File: src/rtl/edge_video_output_stage.sv
// Output stage of the edge-detection video path: realigns syncs/pixels with the late Sobel
// result, composes the display-mode pixel and flags bad line lengths. EDGE_OUT_TP_EN adds mode-3 colour bars.
module edge_video_output_stage #(
  parameter int PIX_W   = 8,
  parameter int CH      = 3,
  parameter int LATENCY = 4,
  parameter int H_ACT   = 640
) (
  input  logic                I_PCLK,
  input  logic                I_RST,
  input  logic [CH*PIX_W-1:0] I_PIX_DATA,
  input  logic                I_VSYNC,
  input  logic                I_HSYNC,
  input  logic                I_DE,
  input  logic [PIX_W-1:0]    I_EDGE,
  input  logic [1:0]          I_MODE,
  input  logic [PIX_W-1:0]    I_THRESH,
  input  logic [CH*PIX_W-1:0] I_OVL_COLOR,
  output logic [CH*PIX_W-1:0] O_PIX_DATA,
  output logic                O_VSYNC,
  output logic                O_HSYNC,
  output logic                O_DE,
  output logic [15:0]         O_FRAME_CNT,
  output logic                O_LINE_ERR
);
  localparam int DW    = CH * PIX_W;
  localparam int DEPTH = LATENCY + 1;
  localparam int COL_W = $clog2(H_ACT + 1);
  localparam logic [COL_W-1:0] COL_MAX  = '1;
  localparam logic [COL_W-1:0] COL_LINE = COL_W'(H_ACT);

  typedef enum logic [1:0] {
    MODE_PASS = 2'd0,
    MODE_GRAY = 2'd1,
    MODE_OVL  = 2'd2,
    MODE_TP   = 2'd3
  } mode_e;

  logic [DW-1:0]    pix_sr_q [DEPTH];
  logic [DW-1:0]    pix_sr_d [DEPTH];
  logic [DEPTH-1:0] vs_sr_q, vs_sr_d, hs_sr_q, hs_sr_d, de_sr_q, de_sr_d;
  logic [PIX_W-1:0] edge_q, edge_d, thr_q, thr_d;
  mode_e            mode_q, mode_d;
  logic [COL_W-1:0] col_q, col_d;
  logic [15:0]      frame_cnt_q, frame_cnt_d;
  logic             line_err_q, line_err_d;
  logic [DW-1:0]    pix_out_q, pix_out_d;
  logic             vs_out_q, vs_out_d, hs_out_q, hs_out_d, de_out_q, de_out_d;
  logic [DW-1:0]    pix_al, pix_comp;
  logic             vs_al, de_al, frame_evt, de_fall;

  // Input register plus LATENCY further stages, so the tap lines up with the registered I_EDGE.
  always_comb begin
    pix_sr_d[0] = I_PIX_DATA;
    for (int i = 1; i < DEPTH; i++) pix_sr_d[i] = pix_sr_q[i-1];
    vs_sr_d = {vs_sr_q[DEPTH-2:0], I_VSYNC};
    hs_sr_d = {hs_sr_q[DEPTH-2:0], I_HSYNC};
    de_sr_d = {de_sr_q[DEPTH-2:0], I_DE};
    edge_d  = I_EDGE;
  end

  assign pix_al = pix_sr_q[DEPTH-1];
  assign vs_al  = vs_sr_q[DEPTH-1];
  assign de_al  = de_sr_q[DEPTH-1];

`ifdef EDGE_OUT_TP_EN
  localparam int BAR_W = (H_ACT >= 8) ? H_ACT / 8 : 1;
  logic [31:0]   bar_n;
  logic [2:0]    bar_idx;
  logic [DW-1:0] tp_pix;

  // Bar index bits map straight to channel enables: bit0 off = blue, bit2 off = green, bit1 off = red.
  always_comb begin
    bar_n   = 32'(col_q) / 32'(BAR_W);
    bar_idx = (bar_n > 32'd7) ? 3'd7 : bar_n[2:0];
    tp_pix  = '0;
    for (int c = 0; c < CH; c++) begin
      if (c == 0)      tp_pix[c*PIX_W +: PIX_W] = {PIX_W{~bar_idx[0]}};
      else if (c == 1) tp_pix[c*PIX_W +: PIX_W] = {PIX_W{~bar_idx[2]}};
      else if (c == 2) tp_pix[c*PIX_W +: PIX_W] = {PIX_W{~bar_idx[1]}};
    end
  end
`endif

  always_comb begin
    pix_comp = pix_al;
    case (mode_q)
      MODE_GRAY: for (int c = 0; c < CH; c++) pix_comp[c*PIX_W +: PIX_W] = edge_q;
      MODE_OVL:  if (edge_q >= thr_q) pix_comp = I_OVL_COLOR;
`ifdef EDGE_OUT_TP_EN
      MODE_TP:   pix_comp = tp_pix;
`else
      MODE_TP:   pix_comp = pix_al;
`endif
      default:   pix_comp = pix_al;
    endcase
  end

  // The output sync registers double as the one-cycle-delayed copies used for edge detection.
  always_comb begin
    frame_evt   = vs_al & ~vs_out_q;
    de_fall     = de_out_q & ~de_al;
    mode_d      = mode_q;
    thr_d       = thr_q;
    frame_cnt_d = frame_cnt_q;
    if (frame_evt) begin
      mode_d      = mode_e'(I_MODE);
      thr_d       = I_THRESH;
      frame_cnt_d = frame_cnt_q + 16'd1;
    end
    col_d = col_q;
    if (de_fall) col_d = '0;
    else if (de_al && (col_q != COL_MAX)) col_d = col_q + COL_W'(1);
    line_err_d = line_err_q | (de_fall & (col_q != COL_LINE));
    pix_out_d  = de_al ? pix_comp : '0;
    vs_out_d   = vs_al;
    hs_out_d   = hs_sr_q[DEPTH-1];
    de_out_d   = de_al;
  end

  always_ff @(posedge I_PCLK) begin
    if (I_RST) begin
      for (int i = 0; i < DEPTH; i++) pix_sr_q[i] <= '0;
      vs_sr_q     <= '0;
      hs_sr_q     <= '0;
      de_sr_q     <= '0;
      edge_q      <= '0;
      thr_q       <= '0;
      mode_q      <= MODE_PASS;
      col_q       <= '0;
      frame_cnt_q <= '0;
      line_err_q  <= 1'b0;
      pix_out_q   <= '0;
      vs_out_q    <= 1'b0;
      hs_out_q    <= 1'b0;
      de_out_q    <= 1'b0;
    end else begin
      for (int i = 0; i < DEPTH; i++) pix_sr_q[i] <= pix_sr_d[i];
      vs_sr_q     <= vs_sr_d;
      hs_sr_q     <= hs_sr_d;
      de_sr_q     <= de_sr_d;
      edge_q      <= edge_d;
      thr_q       <= thr_d;
      mode_q      <= mode_d;
      col_q       <= col_d;
      frame_cnt_q <= frame_cnt_d;
      line_err_q  <= line_err_d;
      pix_out_q   <= pix_out_d;
      vs_out_q    <= vs_out_d;
      hs_out_q    <= hs_out_d;
      de_out_q    <= de_out_d;
    end
  end

  assign O_PIX_DATA  = pix_out_q;
  assign O_VSYNC     = vs_out_q;
  assign O_HSYNC     = hs_out_q;
  assign O_DE        = de_out_q;
  assign O_FRAME_CNT = frame_cnt_q;
  assign O_LINE_ERR  = line_err_q;

endmodule

File: config.mk
export PLATFORM = asap7
export DESIGN_NAME = edge_video_output_stage
export DESIGN_NICKNAME = d
export VERILOG_FILES = /design/src/rtl/edge_video_output_stage.sv
export SDC_FILE = /design/constraint.sdc
export NUM_CORES = 1
export LEC_CHECK = 0
export BUFFER_PORTS_ARGS = -buffer_cell BUFx2_ASAP7_75t_R
export CAP_MARGIN = 10
export CORE_MARGIN = 0.75
export CORE_UTILIZATION = 55
export CORNER = BC
export CTS_CLUSTER_DIAMETER = 8
export DETAILED_ROUTE_END_ITERATION = 8
export GPL_TIMING_DRIVEN = 0
export PLACE_DENSITY = 0.78
export SLEW_MARGIN = 20
export SYNTH_ARGS = -nofsm -noshare
export SYNTH_HDL_FRONTEND = slang
export SYNTH_SLANG_ARGS = --single-unit
File: constraint.sdc
# times in ps, capacitances in fF
create_clock -name I_PCLK -period 435 [get_ports I_PCLK]
set_input_delay 43.5 -clock I_PCLK [delete_from_list [all_inputs] [get_ports I_PCLK]]
set_output_delay 43.5 -clock I_PCLK [all_outputs]
set_load 2 [all_outputs]
==> results of run 1 <==
[cells by family (layout without fill, tap and decap cells)]
group           Yosys count  after routing  synth area share
compound gates          136            136             0.147
xor+xnor                 13             13            0.0193
fa+ha+maj                 1              1           0.00120
buf+inv                 132            388            0.0653
flops                   207            207             0.551
simple gates            267            267             0.217
[worst paths after layout]
check	from	to	slack [ps]	cells past startpoint
min reg2reg	pix_sr_q[0][48]	pix_sr_q[0][72]	29	1
max reg2reg	O_FRAME_CNT[0]	O_FRAME_CNT[13]	203	7
max	O_FRAME_CNT[0]	O_FRAME_CNT[13]	203	7
min	I_OVL_COLOR[23]	O_PIX_DATA[23]	6	3
[sequential cells by signal (all words and copies together) (netlist names)]
| name | cells |
|---|---|
| edge_q | 8 |
| pix_sr_q | 120 |
| O_LINE_ERR | 1 |
| thr_q | 8 |
| hs_sr_q | 5 |
| O_FRAME_CNT | 16 |
| col_q | 10 |
| de_sr_q | 5 |
| vs_sr_q | 5 |
| O_HSYNC | 1 |
| mode_q | 2 |
| O_PIX_DATA | 24 |
| O_DE | 1 |
| O_VSYNC | 1 |
[metrics by stage]
stage               power, mW  instance area, sq um   util  instances  hold WS (ps)
floorplan               0.809                   110      -        756          32.8
global placement        0.828                   121  0.611        973          32.9
detailed placement      0.828                   121  0.611        973          33.0
CTS                      1.45                   134  0.677       1105        0.0783
global route             1.47                   135  0.681       1116          1.55
finish                   1.44                   135  0.681       1116          5.81
[final cells by class]
cell class                 instances  area (sq um)
inverter                          85          3.72
tap                              104          3.03
clock inverter                     1        0.0729
timing repair buffer             216          15.7
fill                             959          63.1
buffer                            47          3.44
multi-input combinational        417          42.0
sequential                       207          60.4
clock buffer                      39          6.36
[power by group]
group,switching (mW),internal [mW]
combinational,0.0395,0.0467
clock,0.240,0.374
sequential,0.00787,0.733
total,0.287,1.15
[routing by layer]
layer  wire length (microns)  GRT usage
M2                       640      0.178
M3                       832      0.176
M4                       135     0.0230
M5                        68     0.0246
M6                         0          0
M7                         0          0
[cells in the mapped netlist]
master	n	area [sq um]
AND2x4_ASAP7_75t_R	2	0.292
OAI21x1_ASAP7_75t_R	7	0.816
OR5x1_ASAP7_75t_R	1	0.117
AND3x1_ASAP7_75t_R	15	1.31
OR3x1_ASAP7_75t_R	10	0.875
INVx1_ASAP7_75t_R	85	3.72
XOR2x2_ASAP7_75t_R	6	0.962
AO221x1_ASAP7_75t_R	25	3.65
BUFx3_ASAP7_75t_R	1	0.0875
OR5x2_ASAP7_75t_R	1	0.131
AND5x1_ASAP7_75t_R	1	0.117
AOI21x1_ASAP7_75t_R	1	0.117
DFFHQNx1_ASAP7_75t_R	207	60.4
MAJx2_ASAP7_75t_R	1	0.131
OR2x2_ASAP7_75t_R	7	0.612
NOR2x1_ASAP7_75t_R	122	10.7
AND4x1_ASAP7_75t_R	1	0.102
AO22x1_ASAP7_75t_R	25	3.28
AND2x2_ASAP7_75t_R	91	7.96
XNOR2x2_ASAP7_75t_R	5	0.802
NOR3x1_ASAP7_75t_R	1	0.160
XNOR2x1_ASAP7_75t_R	2	0.350
OA211x2_ASAP7_75t_R	37	4.32
OA21x2_ASAP7_75t_R	3	0.306
OR4x1_ASAP7_75t_R	5	0.510
NAND2x1_ASAP7_75t_R	10	0.875
AOI211x1_ASAP7_75t_R	1	0.175
BUFx2_ASAP7_75t_R	46	3.35
AO21x1_ASAP7_75t_R	34	2.97
OA22x2_ASAP7_75t_R	3	0.437
[repair_timing]
action	4_1_cts	5_1_grt
hold buffers	92	11
hold endpoints to repair	57	11
setup buffers	0	0
[worst max-delay path: cells and delay by family, from the launching register on]
family,cells,cell delay [ps]
AO/OA/AOI/OAI,1,20
flip-flops,1,44
buffers and inverters,1,19
AND/OR/NAND/NOR,5,139
==> metrics.sh, run 1 <==
OUTCOME='finished clean'
FINALCRITPERIODSHARE=0.533
CTS-BUFFERS-INSERTED=23
WL_MICRONS=1680
CLOCK_PIN_SLEW_ON_THE_WORST_SETUP_AND_HOLD_PATHS_PS=13
YS_FF_LATCH=207
WIRE_PER_INST_MICRONS=1.50
FINAL_COMMON_CELL='BUFx2_ASAP7_75t_R'
CLOCK_SINK_COUNT=207
AREA_GROWTH_PCT=23.0
BUFFERS_ADDED_ON_PORTS=113
GRT_PASS1_WL_MICRONS=2720
LAYOUT.NETS=1068
CAP_VIOL_MAX_COUNT=0
DRIVE_GT1_FRAC=0.454
GLOBALROUTEOVERFLOWTOTAL=0
DRT_ITER0_MARKERS=216
HTREE_LEVELS=1
POST-ROUTE-DRC-COUNT=0
FIRST_GLOBAL_VIAS=6238
SYNTH_SEQ_AREA_SHARE=0.551
ANT_NETS=0
RSZ0062_AT_GRT='false'
CP_MAX_FO=8
IOS=115
ANTENNA-DIODE-COUNT=0
GP_ROUTABILITY_CONGESTION=0.570
NETLIST-CELL-TYPE-COUNT=30
DETAILEDPLACEMENTHPWL_MICRONS=1180
POST_SYNTH.CELL_AREA_AVG_SQ_UM=0.145
EFFECTIVE_UTILIZATION_AT_FLOORPLAN=0.554
TIMING.CLOCK.SKEW_PS=4.66
ROUTE.DETAILED.VIAS_PER_INST=5.93
VIA_COUNT=6617
MAX_FREQ_MHz=4310
DETAIL_ROUTE.FIRST_PASS.ITERATIONS=4
MAPPEDNETLISTNETS=827
TOTAL_STANDARD_CELL_AREA_AFTER_SYNTHESIS_SQ_UM=110
REQUIRED_PS=496
WORST_SETUP_PATH_END_KIND='flop'
POST-ROUTE-MIN-PERIOD_PS=232
SETUP_TNS_AFTER_FINAL_LAYOUT_PS=0
CRITICAL_PATH_CLASS='flop to flop'
PRE_CTS_SLACK_PS=200
CTSRESIZECOUNT=0
WORST-ENDPOINT-ARRIVAL_PS=293
LEAK_PWR_nW=84.1
TIMING.FINAL.WS_SETUP_PS=203
FP.DIEH_MICRONS=15.6
DIE_AREA_SQ_UM=244
MOSTFREQUENTLAYOUTCELLS='BUFx2_ASAP7_75t_R, DFFHQNx1_ASAP7_75t_R, NOR2x1_ASAP7_75t_R'
WORST_SLEW_PIN_SLEW_PS=57.2
CTS.PATH.MAX_BUFFERS=3
POWER.IR.VDD_WORST_mV=3.87
CORE_AREA_SQ_UM=198
GRT.TOTAL_USAGE=0.0825
DIE_W_MICRONS=15.6
TIMING.SLEW.HEADROOM=0.821
POWER.DENSITY_CELL_AREA_nW_PER_UM2=10700
GRT_MAX_DEGREE=13
WORSTHOLDPATHTYPE='primary input to flop'
FINALSETUPVIOLCOUNT=0
WORST_PATH_MAX_DELAY_CELL='OR5x2_ASAP7_75t_R'
SYNTH_CELLS=756
CLOCK_LATENCY_PS=69
STD_CELL_ROWS=52
ROOT_BUFFER='BUFx4_ASAP7_75t_R'
HOLD_VIOL_FINAL=0
SLEW_VIOL_FINAL=0
YS_WARN_COUNT=2
CP_SLOWEST_STAGE_DELAY_PS=48
TRITONCTS='done'
CRIT_PATH_CELL_TRACE='OR2x2 -> OR5x2 -> OR5x1 -> BUFx3 -> OR4x1 -> NAND2x1 -> OA211x2'
STARTPOINT_TYPE='flop'
Power figures use the tool's default switching activity.
==> run 2, diff against run 1 <==
--- a/config.mk
+++ b/config.mk
@@ -5,6 +5,7 @@
 export SDC_FILE = /design/constraint.sdc
 export NUM_CORES = 1
 export LEC_CHECK = 0
+export ABC_AREA = 1
 export BUFFER_PORTS_ARGS = -buffer_cell BUFx2_ASAP7_75t_R
 export CAP_MARGIN = 10
 export CORE_MARGIN = 0.75
==> constraint.sdc (replaced) <==
# times in ps, capacitances in fF
create_clock -name I_PCLK -period 240 [get_ports I_PCLK]
set_input_delay 24 -clock I_PCLK [delete_from_list [all_inputs] [get_ports I_PCLK]]
set_output_delay 24 -clock I_PCLK [all_outputs]
set_load 2 [all_outputs]
==> run 2 against run 1 <==
Critical path depth grew 2. Register-to-register slack worse by 180 ps. Synthesized cell count up 1.1%. Setup slack lost 180 ps. Largest power group unchanged. Critical path type unchanged.
==> metrics.sh, run 2 <==
OUTCOME='finished clean'  # unchanged
YS_FF_LATCH=207  # unchanged
BUFFERS_ADDED_ON_PORTS=114  # was 113
GRT_MAX_DEGREE=14  # was 13
NETLIST-CELL-TYPE-COUNT=33  # was 30
LAYOUT.NETS=1164  # was 1,068
CRIT-REG2REG-LAUNCH='thr_q[7]'  # was O_FRAME_CNT[0]
CP_MAX_FO=10  # was 8
WORST-ENDPOINT-ARRIVAL_PS=267  # was 293 ps
N_FILL_CELL=862  # was 959
NETLIST_TOP_CELLS_COUNT='DFFHQNx1_ASAP7_75t_R, NOR2x1_ASAP7_75t_R, INVx1_ASAP7_75t_R'  # was DFFHQNx1_ASAP7_75t_R, NOR2x1_ASAP7_75t_R, AND2x2_ASAP7_75t_R
ROUTE.DETAILED.VIAS_PER_INST=5.59  # was 5.93
CLOCK_PIN_SLEW_ON_THE_WORST_SETUP_AND_HOLD_PATHS_PS=12  # was 13 ps
SWITCHING_SHARE=0.218  # was 0.199
CTSRESIZECOUNT=0  # unchanged
DETAILEDPLACEMENTHPWL_MICRONS=1150  # was 1180 microns
R2R.WORST_PATH.CELLS=9  # was 7
DETAIL_ROUTE.FIRST_PASS.ITERATIONS=4  # unchanged
PLACEDINSTANCEAREA_SQ_UM=123  # was 121 sq um
SYNTH_SEQ_AREA_SHARE=0.542  # was 0.551
CRITPATHMOSTFREQUENTCELL='AOI21x1_ASAP7_75t_R'
EFFECTIVE_UTILIZATION_AT_FLOORPLAN=0.559  # was 0.554
GRT.TOTAL_USAGE=0.0885  # was 0.0825
POST-ROUTE-MIN-PERIOD_PS=214  # was 232 ps
TIMING.SLEW.HEADROOM=0.714  # was 0.821
CRIT_PATH_CELL_TRACE='XOR2x1 -> NOR2x2 -> AOI21x1 -> BUFx6f -> OAI21x1 -> BUFx6f -> AOI21x1 -> NAND2x1 -> AOI21x1'  # was OR2x2 -> OR5x2 -> OR5x1 -> BUFx3 -> OR4x1 -> NAND2x1 -> OA211x2
WORST_SETUP_PATH_END_KIND='flop'  # unchanged
WIRE_PER_INST_MICRONS=1.46  # was 1.50 microns
CTS_POST_SETUP_BUFFERS_INSERTED=0  # unchanged
POST-ROUTE-DRC-COUNT=0  # unchanged
FIRST_GLOBAL_VIAS=6745  # was 6,238
SYNTH.MOST_COMMON_CELL='DFFHQNx1_ASAP7_75t_R'  # unchanged
STD_CELL_ROWS=52  # unchanged
YS_WARN_COUNT=2  # unchanged
POST_SYNTH.CELL_AREA_AVG_SQ_UM=0.146  # was 0.145 sq um
CRIT_PATH_END='O_PIX_DATA[18]'  # was O_FRAME_CNT[13]
REGISTER_WITH_THE_MOST_FLIP_FLOPS='pix_sr_q'  # unchanged
STARTPOINT_TYPE='flop'  # unchanged
FP.DIEH_MICRONS=15.7  # was 15.6 microns
SWITCHING_POWER_mW=0.583  # was 0.287 mW
FINALSETUPVIOLCOUNT=0  # unchanged
LARGEST_REGISTER_FFS=120  # unchanged
SETUP_TNS_AFTER_FINAL_LAYOUT_PS=0  # unchanged
DIE_W_MICRONS=15.7  # was 15.6 microns
MAPPEDNETLISTNETS=835  # was 827
FINALCRITPERIODSHARE=0.892  # was 0.533
WORSTHOLDPATHTYPE='primary input to flop'  # unchanged
TOTAL_STANDARD_CELL_AREA_AFTER_SYNTHESIS_SQ_UM=111  # was 110 sq um
FINAL_COMMON_CELL='BUFx2_ASAP7_75t_R'  # unchanged
TIMING.CLOCK.SKEW_PS=4.62  # was 4.66 ps
TRITONCTS='done'  # unchanged
CAP_VIOL_MAX_COUNT=0  # unchanged
STARTPOINT='thr_q[7]'  # was O_FRAME_CNT[0]
CTS-BUFFERS-INSERTED=23  # unchanged
WORST_PATH_MAX_DELAY_CELL='DFFHQNx1_ASAP7_75t_R'  # was OR5x2_ASAP7_75t_R
SHARE_COMB_OF_TOTAL_POWER=0.095  # was 0.060
WORST_SLEW_PIN_SLEW_PS=91.5  # was 57.2 ps
HOLD_SLACK_PS=3.13  # was 5.81 ps
LEAK_PWR_nW=86.7  # was 84.1 nW
POST-ROUTE-CELL-AREA_SQ_UM=143  # was 135 sq um
AREA_GROWTH_PCT=28.2  # was 23.0%
HTREE_LEVELS=1  # unchanged
DRT_ITER0_MARKERS=135  # was 216
SLEW_VIOL_FINAL=0  # unchanged
SYNTH_TOP_CELLS_BY_AREA='DFFHQNx1_ASAP7_75t_R, NOR2x1_ASAP7_75t_R, AOI21x1_ASAP7_75t_R'  # was DFFHQNx1_ASAP7_75t_R, NOR2x1_ASAP7_75t_R, AND2x2_ASAP7_75t_R
DRIVE_GT1_FRAC=0.436  # was 0.454
HOLD_VIOL_FINAL=0  # unchanged
RSZ0062_AT_GRT='false'  # unchanged
ANT_NETS=0  # unchanged
CORE_AREA_SQ_UM=199  # was 198 sq um
ROOT_BUFFER='BUFx4_ASAP7_75t_R'  # unchanged
GRT_PASS1_WL_MICRONS=2910  # was 2720 microns
ASYNC_FLOP_SHARE=0  # unchanged
SYNTH_CELLS=764  # was 756
GLOBALROUTEOVERFLOWTOTAL=0  # unchanged
ANTENNA-DIODE-COUNT=0  # unchanged
WORSTREG2REGEND='O_PIX_DATA[18]'  # was O_FRAME_CNT[13]
SYNTH.LARGEST_AREA_CELL='DFFHQNx1_ASAP7_75t_R'  # unchanged
R2R_SLACK_PS=26  # was 203 ps
CP_SLOWEST_STAGE_DELAY_PS=48  # about the same
SEQ_POWER_SHARE=0.502  # was 0.514
POWER.IR.VDD_WORST_mV=7.97  # was 3.87 mV
GP_ROUTABILITY_CONGESTION=0.557  # was 0.570
REQUIRED_PS=293  # was 496 ps
VIA_COUNT=6778  # was 6,617
CRITICAL_PATH_CLASS='flop to flop'  # unchanged
MAX_FREQ_MHz=4670  # was 4310 MHz
INTPOWER_mW=2.09  # was 1.15 mW
POWER.DENSITY_CELL_AREA_nW_PER_UM2=18700  # was 10,700 nW/um^2
SYNTH.TOP_CELL.AREA_SHARE=0.542  # was 0.551
POWER.CLOCK.FRACTION=0.403  # was 0.426
CLOCK_LATENCY_PS=68  # was 69 ps
IOS=115  # unchanged
CTS.PATH.MAX_BUFFERS=3  # unchanged
MOSTFREQUENTLAYOUTCELLS='BUFx2_ASAP7_75t_R, DFFHQNx1_ASAP7_75t_R, NOR2x1_ASAP7_75t_R'  # unchanged
SYNTH_TOP_FLOP_CELL='DFFHQNx1_ASAP7_75t_R'  # unchanged
WL_MICRONS=1770  # was 1680 microns
CLOCK_SINK_COUNT=207  # unchanged
DIE_AREA_SQ_UM=247  # was 244 sq um
run 2: changes by cell type after synthesis, moves of 20 or more:
| cell | change |
|---|---|
| AO221x1_ASAP7_75t_R | -25 |
| OA21x2_ASAP7_75t_R | +37 |
| AOI21x1_ASAP7_75t_R | +61 |
| OA211x2_ASAP7_75t_R | -32 |
| BUFx2_ASAP7_75t_R | -20 |
| AO21x1_ASAP7_75t_R | -25 |
| AO22x1_ASAP7_75t_R | -25 |
| AND2x2_ASAP7_75t_R | -47 |
| NAND3x1_ASAP7_75t_R | +26 |
| NAND2x1_ASAP7_75t_R | +47 |
run 2: area by class of cell:
class	count	area, sq um	share of cell area
flip-flops and latches	207	60.4	0.423
multi-input cells	425	43.6	0.305
repair buffers	304	22.2	0.155
clock buffers	38	6.01	0.0421
inverters	99	4.36	0.0305
plain buffers	33	3.06	0.0214
well taps	104	3.03	0.0212
clock inverters	3	0.219	0.00153
run 2: worst min-delay path by stage:
| stage | slack [ps] | end | start | cells past startpoint |
|---|---|---|---|---|
| after floorplan | 22 | O_DE | I_RST | 1 |
| after global placement | 33 | pix_sr_q[0][95] | pix_sr_q[0][71] | 1 |
| after detailed placement | 33 | vs_sr_q[3] | vs_sr_q[2] | 1 |
| after CTS | 0.2 | pix_sr_q[0][17] | I_PIX_DATA[17] | 5 |
| after global routing | 0.4 | pix_sr_q[0][18] | I_PIX_DATA[18] | 5 |
| final | 3 | pix_sr_q[0][15] | I_PIX_DATA[15] | 5 |
run 2: through the flow:
stage | std cells | util | setup WS, ps | power (mW)
5_1_grt | 1213 | 0.716 | 18.5 | 2.74
6_report | 1213 | 0.716 | 26.0 | 2.68
2_1_floorplan | 764 | - | 44.5 | 1.53
4_1_cts | 1209 | 0.715 | 28.0 | 2.68
3_5_place_dp | 982 | 0.616 | 31.9 | 1.57
3_3_place_gp | 982 | 0.616 | 31.6 | 1.57
run 2: cell families after synthesis:
logic type             share of synthesized area
AND/OR/NAND/NOR                            0.251
flip-flops                                 0.542
AO/OA/AOI/OAI                              0.133
buffers and inverters                     0.0666
XOR/XNOR                                 0.00733
run 2: what timing repair did:
action / in CTS / in global routing
endpoints found under the setup margin: 0 / 0
hold buffers: 186 / 4
hold endpoints to repair: 70 / 4
run 2: critical path, delay by kind of cell, from the launching register on:
family,cells,cell delay [ps]
and+or+nand+nor,2,22
DFF,1,48
AOI/OAI and AO/OA,4,56
buffers and inverters,2,42
xor gates and xnor gates,1,26
run 2: power groups by stage:
stage,clock (mW),combinational [mW],sequential [mW]
floorplan,0,0.149,1.38
global route,1.13,0.264,1.34
detailed placement,0,0.187,1.38
finish,1.08,0.253,1.34
global placement,0,0.187,1.38
CTS,1.09,0.249,1.34
run 2: layer usage:
layer | global-route usage | wire, microns
M2 | 0.183 | 661
M3 | 0.196 | 904
M4 | 0.0205 | 113
M5 | 0.0287 | 85
M6 | 0 | 0
M7 | 0 | 0
